## config.mk

```make
export PLATFORM = ihp-sg13g2
export DESIGN_NAME = sfifo_rr_sched
export DESIGN_NICKNAME = d
export VERILOG_FILES = /design/src/rtl/sfifo_rr_sched.sv
export SDC_FILE = /design/constraint.sdc
export NUM_CORES = 1
export LEC_CHECK = 0
export BUFFER_PORTS_ARGS = -buffer_cell sg13g2_buf_4
export CAP_MARGIN = 20
export CORE_ASPECT_RATIO = 1.25
export CORE_MARGIN = 20
export CORE_UTILIZATION = 50
export DETAILED_ROUTE_END_ITERATION = 16
export PLACE_DENSITY = 0.78
export SLEW_MARGIN = 20
export SYNTH_ARGS = -nofsm -noshare
export SYNTH_HDL_FRONTEND = slang
export SYNTH_SLANG_ARGS = --single-unit
```

## constraint.sdc

```tcl
create_clock -name clk -period 1.6 [get_ports clk]
set_input_delay 0.4 -clock clk [delete_from_list [all_inputs] [get_ports clk]]
set_output_delay 0.4 -clock clk [all_outputs]
set_load 0.05 [all_outputs]
```

## src/rtl/sfifo_rr_sched.sv

```systemverilog
// sfifo_rr_sched: round-robin burst-limited drain of NSRC sfifos into one valid/ready stream; define SFIFO_RR_SCHED_PRIO_EN to add src_prio priority class
module sfifo_rr_sched #(
  parameter int SELW  = 2,
  parameter int WIDTH = 8,
  parameter int BURST = 4
) (
  input  logic                         clk,
  input  logic                         reset,
  input  logic [(1<<SELW)-1:0]         src_empty,
`ifdef SFIFO_RR_SCHED_PRIO_EN
  input  logic [(1<<SELW)-1:0]         src_prio,
`endif
  output logic [(1<<SELW)-1:0]         src_read,
  input  logic [(1<<SELW)*WIDTH-1:0]   src_rdata,
  output logic                         out_valid,
  input  logic                         out_ready,
  output logic [WIDTH-1:0]             out_data,
  output logic [SELW-1:0]              out_src,
  output logic                         busy
);
  localparam int NSRC = 1 << SELW;
  typedef enum logic [1:0] {IDLE, FETCH, CAPT, HOLD} state_t;
  state_t            state_q, state_d;
  logic [SELW-1:0]   ptr_q, ptr_d, sel_q, sel_d, hit, idx;
  logic [7:0]        cnt_q, cnt_d, cnt_inc;
  logic [NSRC-1:0]   src_read_q, src_read_d, mask;
  logic              out_valid_q, out_valid_d, busy_q, busy_d, found;
  logic [WIDTH-1:0]  out_data_q, out_data_d;
  logic [SELW-1:0]   out_src_q, out_src_d;
  // candidate search: continue the current burst, else first eligible source rotating from ptr
  always_comb begin
`ifdef SFIFO_RR_SCHED_PRIO_EN
    mask = |(~src_empty & src_prio) ? (~src_empty & src_prio) : ~src_empty;
`else
    mask = ~src_empty;
`endif
    found = 1'b0;
    hit = ptr_q;
    idx = ptr_q;
    for (int k = 0; k < NSRC; k++) begin
      idx = ptr_q + SELW'(k);
      if (!found && mask[idx]) begin
        found = 1'b1;
        hit = idx;
      end
    end
    if (cnt_q != 8'd0 && !src_empty[ptr_q]) begin
      found = 1'b1;
      hit = ptr_q;
    end
  end
  // next-state and registered-output computation
  always_comb begin
    state_d = state_q;
    ptr_d = ptr_q;
    sel_d = sel_q;
    cnt_d = cnt_q;
    cnt_inc = cnt_q + 8'd1;
    src_read_d = '0;
    out_valid_d = out_valid_q;
    out_data_d = out_data_q;
    out_src_d = out_src_q;
    case (state_q)
      IDLE: if (found) begin
        sel_d = hit;
        src_read_d[hit] = 1'b1;
        cnt_d = (hit == ptr_q) ? cnt_q : 8'd0;
        state_d = FETCH;
      end
      FETCH: state_d = CAPT;
      CAPT: begin
        out_data_d = src_rdata[sel_q*WIDTH +: WIDTH];
        out_src_d = sel_q;
        out_valid_d = 1'b1;
        state_d = HOLD;
      end
      default: if (out_ready) begin
        out_valid_d = 1'b0;
        cnt_d = (cnt_inc == 8'(BURST)) ? 8'd0 : cnt_inc;
        ptr_d = (cnt_inc == 8'(BURST)) ? sel_q + 1'b1 : sel_q;
        state_d = IDLE;
      end
    endcase
    busy_d = state_d != IDLE;
  end
  // state and output registers, cleared asynchronously so src_read drops with reset
  always_ff @(posedge clk or posedge reset) begin
    if (reset) begin
      state_q <= IDLE;
      ptr_q <= '0;
      sel_q <= '0;
      cnt_q <= '0;
      src_read_q <= '0;
      out_valid_q <= 1'b0;
      out_data_q <= '0;
      out_src_q <= '0;
      busy_q <= 1'b0;
    end else begin
      state_q <= state_d;
      ptr_q <= ptr_d;
      sel_q <= sel_d;
      cnt_q <= cnt_d;
      src_read_q <= src_read_d;
      out_valid_q <= out_valid_d;
      out_data_q <= out_data_d;
      out_src_q <= out_src_d;
      busy_q <= busy_d;
    end
  end
  assign src_read = src_read_q;
  assign out_valid = out_valid_q;
  assign out_data = out_data_q;
  assign out_src = out_src_q;
  assign busy = busy_q;
endmodule
```

==> summary.log, run 1 <==
qor: run_status.outcome finished, final reports clean
qor: timing.fanout_violations 0
qor: global_route.largest_net_degree_at_the_start_of_global_routing 9
qor: critical_path.critical_path.endpoint_type flop
qor: clock_network.path_clk_slew 0.04 ns
qor: critical_path.critPathRequiredTime 1.68 ns
qor: timing.unrepaired_setup_endpoints_after_global_routing false
qor: yosys.synthesis.area 2960 um2
qor: finish.post_route_cells_drive_above_1_share 29.0%
qor: routing.routedWlPerCell 26.8 um
qor: critical_path.critical-path-slowest-cell dfrbpq_1
qor: yosys.ys_warn_count 1
qor: finish.fillers 266
qor: critical_path.r2r_setup_slack 0.41 ns
qor: critical_path.timing.critical_path.cells nand3_1, nor3_2, nand4_1, o21ai_1, a22oi_1
qor: die.core.rowCount 22
qor: pwr.power_density 827 nW/um2
qor: yosys.synth-compound-area-share 9.97%
qor: yosys.yosysUniqueCellTypes 28
qor: global_route.grt.metal3_usage 10.2%
qor: routing.route.detailed.drc 0
qor: timing.setup_violations 0
qor: yosys.synth.avg_cell_area 18.3 um2
qor: global_route.grt_antenna_before_repair 0
qor: pwr.power.leakage 144 nW
qor: clock_network.cts_setup_buffers 0
qor: yosys.synth-xor-area-share 0.979%
qor: critical_path.cp_data_arrival_time 1.27 ns
qor: die.chipHeight 126 um
qor: clock_network.clock-sinks 30
qor: yosys.dominant_combinational_cell_family_by_area_after_synthesis simple AND/OR/NAND/NOR gates
qor: placement.numPortBuffers 54
qor: clock_network.post_cts_gate_resize_count 0
qor: finish.num-nets-final 270
qor: yosys.yosys_most_used_dff dfrbpq_1
qor: clock_network.max-clock-path-buffers 2
qor: timing.timing_worst_slew_pin_value 0.308 ns
qor: die.tapcell.inserted 0
qor: global_route.groute.layer.metal2.usage 17.3%
qor: clock_network.later_pin_clock_latency_in_the_skew_report 0.21 ns
qor: pwr.fin_total_pwr 0.00323 W
qor: finish.syn_to_final_growth 31.9%
qor: routing.final_wl 6190 um
qor: die.design.core.area 5710 um2
qor: yosys.ys_seq_area_share 49.6%
qor: global_route.globalRouteOverflowTotal 0
qor: critical_path.reg2reg_depth 5
qor: critical_path.r2r_endpoint cnt_q[7]
qor: critical_path.timing.critical_path.slowest_cell_delay 0.25 ns
qor: worst_hold_path.min-delay-path-class reg2reg
qor: die.die_w 109 um
qor: finish.antenna_cells 0
qor: flow_run.cap_violations 0
qor: critical_path.startpoint_class flop
qor: worst_hold_path.hold_path_depth 2
qor: clock_network.tritoncts done
qor: global_route.groute.layer.metal4.usage 0.0360%
qor: routing.drt_pre_antenna_iters 4
qor: yosys.synth_seq_cells 30
qor: routing.vias 1385
qor: timing.timing.setup.tns 0 ns
qor: routing.antenna_violating_nets_post_route 0
qor: timing.fmax 843 MHz
qor: critical_path.timing.rr.start state_q[0]
qor: global_route.grtUsageTotal 6.64%
qor: routing.drt_iter0_markers 65
qor: timing.post-route-period-util 74.2%
qor: global_route.grt_pass1_vias 1434
qor: placement.hpwlAfterDp 5120 um
qor: clock_network.htreeDepth 3
qor: timing.post-route-min-period 1.19 ns
qor: clock_network.cts.hold.buffers_added 0
qor: die.initial_utilization 51.9%
qor: global_route.wire_length_of_the_first_global_routing_pass 9890 um
qor: yosys.share_of_cell_area_taken_by_muxes_after_synthesis 16.4%
qor: clock_network.clk_root_buffer_cell buf_4
qor: yosys.mappedNetlistNets 201
qor: timing.maximum_clock_skew_at_final_layout 0.00191 ns
qor: yosys.post_synth_inst_count 162
qor: timing.timing.max_slew.rel_slack 87.7%
qor: clock_network.cts_buffers 9
qor: placement.place.gp.congestion 0.630
qor: yosys.post_synth_and_or_nand_nor_area_fraction 18.9%
qor: die.floorplan.die_area 13700 um2
qor: critical_path.path_max_fanout 7
qor: global_route.global_route.peak_usage_layer Metal2
qor: timing.final-hold-violation-count 0
qor: worst_hold_path.timing.hold.worst.start cnt_q[1]
qor: worst_hold_path.worst_hold_path_ep cnt_q[1]
qor: pwr.worst_ir_drop_vdd 4.26 mV
qor: die.ios 55
qor: critical_path.crit_type reg2reg
qor: timing.slew_violations 0
qor: routing.routed_via_density 6.00
-- where the power goes --
group / total, W / internal [W] / switching (W)
Clock: 0.000384 / 0.000209 / 0.000175
Sequential: 0.00156 / 0.00141 / 0.000153
Combinational: 0.00129 / 0.000635 / 0.000650
-- synthesized netlist by cell type (all sizes together) (2+ instances only) --
master  count  area [um2]
and2        2        18.1
nor2       13        94.3
inv        10        54.4
or4         2        29.0
a21oi      11        99.8
mux4        8         305
nor3        3        34.5
buf         8        70.8
dfrbpq     30        1470
nand3       4        36.3
o21ai      13         118
nor4        2        32.7
nand2b      3        27.2
a22oi       6        65.1
and3        2        25.4
mux2       10         181
nor2b       7        63.5
or2         4        36.3
nand2      19         138
-- state kept, by name, indices dropped and copies added (netlist names) --
signal     cells
busy           1
cnt_q          8
out_data       8
out_src        2
out_valid      1
ptr_q          2
sel_q          2
src_read       4
state_q        2
-- critical path: cells and delay by family (launching register included) --
kind | cells | cell delay [ns]
AOI/OAI and AO/OA | 2 | 0.22
DFF | 1 | 0.25
and+or+nand+nor | 3 | 0.59
-- worst max path at each step --
| stage | from | end | slack [ns] |
|---|---|---|---|
| global route | state_q[0] | cnt_q[7] | 0.31 |
| finish | state_q[0] | cnt_q[7] | 0.41 |
| detailed placement | out_ready | cnt_q[7] | 0.24 |
| floorplan | src_empty[2] | cnt_q[0] | 0.39 |
| CTS | state_q[0] | cnt_q[7] | 0.44 |
| global placement | out_ready | cnt_q[7] | 0.31 |
-- layout by cell type, fill, tap and decap left out --
master,count
a21o_1,1
a21oi_1,11
a22oi_1,6
and2_1,2
and3_1,2
buf_1,10
buf_2,2
buf_4,63
dfrbpq_1,30
inv_1,12
mux2_1,10
mux4_1,8
nand2_1,19
nand2b_1,3
nand3_1,4
nand3b_1,1
nand4_1,1
nor2_1,13
nor2b_1,7
nor3_1,2
nor3_2,1
nor4_1,1
nor4_2,1
o21ai_1,13
or2_1,4
or4_1,2
xnor2_1,1
xor2_1,1
-- final cells by class --
| cell class | instances | area, um2 | share of cell area [%] |
|---|---|---|---|
| multi-input cells | 114 | 1370 | 35.0 |
| clock inverters | 2 | 10.9 | 0.278 |
| repair buffers | 66 | 875 | 22.4 |
| inverters | 10 | 54.4 | 1.39 |
| flip-flops and latches | 30 | 1470 | 37.6 |
| clock buffers | 9 | 131 | 3.34 |
-- cells by family after synthesis --
| family | count (synthesis) |
|---|---|
| xor gates and xnor gates | 2 |
| buffers and inverters | 18 |
| AOI/OAI and AO/OA | 31 |
| muxes | 18 |
| and+or+nand+nor | 63 |
| DFF | 30 |
-- layer usage --
metal	wire length, um	share of wire (%)	vias up
Metal4	85	1.4	0
Metal1	-	-	741
Metal5	0	0	-
Metal2	3240	52	622
Metal3	2860	46	22
-- through the flow --
step           area [um2]  instances  setup slack (ns)  util (%)  hold WS (ns)
2_1_floorplan        2960        162             0.390         -         0.270
3_3_place_gp         3770        220             0.312      66.0         0.295
3_5_place_dp         3770        220             0.240      66.0         0.292
4_1_cts              3910        231             0.442      68.5         0.303
5_1_grt              3910        231             0.315      68.5         0.321
6_report             3910        231             0.413      68.5         0.301
Note: power is estimated with default switching activity, not from simulation.
==> inputs of run 2 (changes only) <==
==> constraint.sdc (replaced) <==
create_clock -name clk -period 1.1 [get_ports clk]
set_input_delay 0.275 -clock clk [delete_from_list [all_inputs] [get_ports clk]]
set_output_delay 0.275 -clock clk [all_outputs]
set_load 0.05 [all_outputs]
==> run 2 against run 1 <==
Against the previous run: via count increased by 4.5%; hold slack improved by 0.0060 ns; setup slack got worse by 0.31 ns; critical path type unchanged; highest routed layer is now Metal5.
==> summary.log, run 2 (same netlist as run 1, synthesis figures left out) <==
qor: die.initial_utilization 51.9% [unchanged]
qor: clock_network.clock-sinks 30 [unchanged]
qor: placement.numPortBuffers 54 [unchanged]
qor: clock_network.later_pin_clock_latency_in_the_skew_report 0.22 ns [was 0.21 ns]
qor: routing.routed_via_density 5.93 [was 6.00]
qor: critical_path.cp_data_arrival_time 1.09 ns [was 1.27 ns]
qor: pwr.power.switching_fraction 30.0% [was 30.3%]
qor: pwr.power.net_switching 0.00143 W [was 0.000978 W]
qor: pwr.power.share.combinational 40.8% [was 39.8%]
qor: die.tapcell.inserted 0 [unchanged]
qor: global_route.grt_antenna_before_repair 0 [unchanged]
qor: routing.route.detailed.drc 0 [unchanged]
qor: routing.vias 1448 [was 1385]
qor: timing.final-hold-violation-count 0 [unchanged]
qor: pwr.relative_contribution_of_the_clock_network_to_total_power 11.5% [was 11.9%]
qor: timing.post-route-period-util 90.4% [was 74.2%]
qor: timing.post-route-min-period 0.995 ns [was 1.19 ns]
qor: global_route.grt_pass1_vias 1452 [was 1434]
qor: clock_network.cts_buffers 9 [unchanged]
qor: clock_network.htreeDepth 3 [unchanged]
qor: placement.detailed_place.area 3880 um2 [was 3770 um2]
qor: timing.maximum_clock_skew_at_final_layout 0.00372 ns [was 0.00191 ns]
qor: routing.drt_iter0_markers 35 [was 65]
qor: clock_network.max-clock-path-buffers 2 [unchanged]
qor: timing.setup_violations 0 [unchanged]
qor: global_route.largest_net_degree_at_the_start_of_global_routing 9 [unchanged]
qor: die.floorplan.die_area 13700 um2 [unchanged]
qor: finish.mostFrequentLayoutCell buf_4 [unchanged]
qor: placement.place.gp.congestion 0.624 [was 0.630]
qor: placement.preCtsSetupSlack -0.0526 ns [was 0.240 ns]
qor: pwr.power.leakage 139 nW [was 144 nW]
qor: critical_path.critical_path.endpoint_type flop [unchanged]
qor: finish.post_route_cells_drive_above_1_share 30.7% [was 29.0%]
qor: finish.antenna_cells 0 [unchanged]
qor: global_route.grtUsageTotal 6.65% [was 6.64%]
qor: routing.final_wl 6120 um [was 6190 um]
qor: timing.slew_violations 0 [unchanged]
qor: die.chipHeight 126 um [unchanged]
qor: timing.fanout_violations 0 [unchanged]
qor: critical_path.path_max_fanout 7 [unchanged]
qor: finish.num-nets-final 283 [was 270]
qor: finish.finalInstanceArea 4040 um2 [was 3910 um2]
qor: placement.hpwlAfterDp 5160 um [was 5120 um]
qor: pwr.sequential_fraction_of_design_power 47.7% [was 48.4%]
qor: routing.drt_pre_antenna_iters 4 [unchanged]
qor: routing.route.metal4.wl 157 um [was 85 um]
qor: routing.routedWlPerCell 25.1 um [was 26.8 um]
qor: pwr.worst_ir_drop_vdd 5.04 mV [was 4.26 mV]
qor: finish.commonest_cells_after_routing_fill_and_taps_aside buf_4 (64), dfrbpq_1 (27), nand2_1 (19), buf_1 (19), o21ai_1 (13) [was buf_4 (63), dfrbpq_1 (30), nand2_1 (19)]
qor: routing.routed-wl-metal3 2790 um [was 2860 um]
qor: run_status.outcome finished, final reports clean [unchanged]
qor: timing.unrepaired_setup_endpoints_after_global_routing false [unchanged]
qor: die.die_w 109 um [unchanged]
qor: critical_path.startpoint_class flop [unchanged]
qor: timing.finalHoldWorstSlack 0.308 ns [was 0.301 ns]
qor: finish.syn_to_final_growth 36.3% [was 31.9%]
qor: critical_path.critPathRequiredTime 1.19 ns [was 1.68 ns]
qor: timing.worst_setup_slack_after_layout 0.105 ns [was 0.413 ns]
qor: pwr.power_density 1180 nW/um2 [was 827 nW/um2]
qor: routing.antenna_violating_nets_post_route 0 [unchanged]
qor: clock_network.clk_root_buffer_cell buf_4 [unchanged]
qor: finish.fillers 257 [was 266]
qor: timing.timing.max_slew.rel_slack 91.9% [was 87.7%]
qor: global_route.globalRouteOverflowTotal 0 [unchanged]
qor: die.design.core.area 5710 um2 [unchanged]
qor: flow_run.cap_violations 0 [unchanged]
qor: clock_network.tritoncts done [unchanged]
qor: clock_network.path_clk_slew 0.04 ns [about the same]
qor: timing.fmax 1010 MHz [was 843 MHz]
qor: worst_hold_path.min-delay-path-class reg2reg [unchanged]
qor: die.core.rowCount 22 [unchanged]
qor: routing.detail_route.wirelength.metal2 3170 um [was 3240 um]
qor: die.ios 55 [unchanged]
qor: global_route.wire_length_of_the_first_global_routing_pass 9710 um [was 9890 um]
qor: critical_path.crit_type reg2reg [unchanged]
qor: pwr.internal_power 0.00334 W [was 0.00225 W]
qor: timing.timing_worst_slew_pin_value 0.203 ns [was 0.308 ns]
[run 2: changes by cell type in the layout (fill, tap and decap cells not counted)]
cell	before	now
dfrbpq_2	0	3
buf_4	63	64
nor2_1	13	12
buf_2	2	4
nor2_2	0	1
buf_1	10	19
dfrbpq_1	30	27
buf_8	0	1
[run 2: final timing paths]
| kind | start | endpoint | slack, ns | cells past startpoint |
|---|---|---|---|---|
| max | state_q[0] | cnt_q[2] | 0.11 | 6 |
| min | cnt_q[1] | cnt_q[1] | 0.31 | 2 |
| max reg2reg | state_q[0] | cnt_q[2] | 0.11 | 6 |
| min reg2reg | cnt_q[1] | cnt_q[1] | 0.31 | 2 |
| max in group asynchronous | reset | src_read[1] | 0.45 | 3 |
| min in group asynchronous | reset | state_q[0] | 0.38 | 2 |
[run 2: repair_timing]
action                                  in CTS  in global routing
gates resized for setup                      0                  4
endpoints found under the setup margin       0                  9
hold buffers                                 0                  0
setup buffers                                0                  1
[run 2: metal layers]
| metal | GRT usage (%) | part of all wire, % | vias to the layer above |
|---|---|---|---|
| Metal2 | 17.5 | 52 | 644 |
| Metal3 | 10.2 | 46 | 31 |
| Metal5 | 0 | 0.11 | - |
| Metal1 | - | - | 771 |
| Metal4 | 0 | 2.6 | 2 |
[run 2: per-stage QoR]
step / power [W] / TNS, ns / util (%) / cells
floorplan: 0.00358 / 0 / - / 162
global placement: 0.00416 / -0.0331 / 67.9 / 232
detailed placement: 0.00421 / -0.325 / 67.9 / 232
CTS: 0.00477 / 0 / 70.4 / 243
global route: 0.00499 / 0 / 70.8 / 244
finish: 0.00477 / 0 / 70.8 / 244
[run 2: power by group through the flow]
stage	logic [W]	registers (W)	clock network, W
after global placement	0.00189	0.00227	0
after CTS	0.00194	0.00227	0.000565
after floorplan	0.00102	0.00256	0
final	0.00194	0.00228	0.000550
after global routing	0.00208	0.00231	0.000606
after detailed placement	0.00193	0.00228	0
[run 2: worst max-delay path: stages (launching register included)]
cell,delay (ns)
dfrbpq_2,0.22
nand3_1,0.14
buf_2,0.15
nor2_2,0.11
nor2b_1,0.14
nor2_1,0.05
a21oi_1,0.06
[run 2: final cells by class]
cell class / instances / area (um2) / share of cell area, %
sequential: 30 / 1480 / 36.5
clock inverter: 2 / 10.9 / 0.269
timing repair buffer: 79 / 996 / 24.7
multi-input combinational: 114 / 1370 / 34.0
clock buffer: 9 / 131 / 3.23
inverter: 10 / 54.4 / 1.35
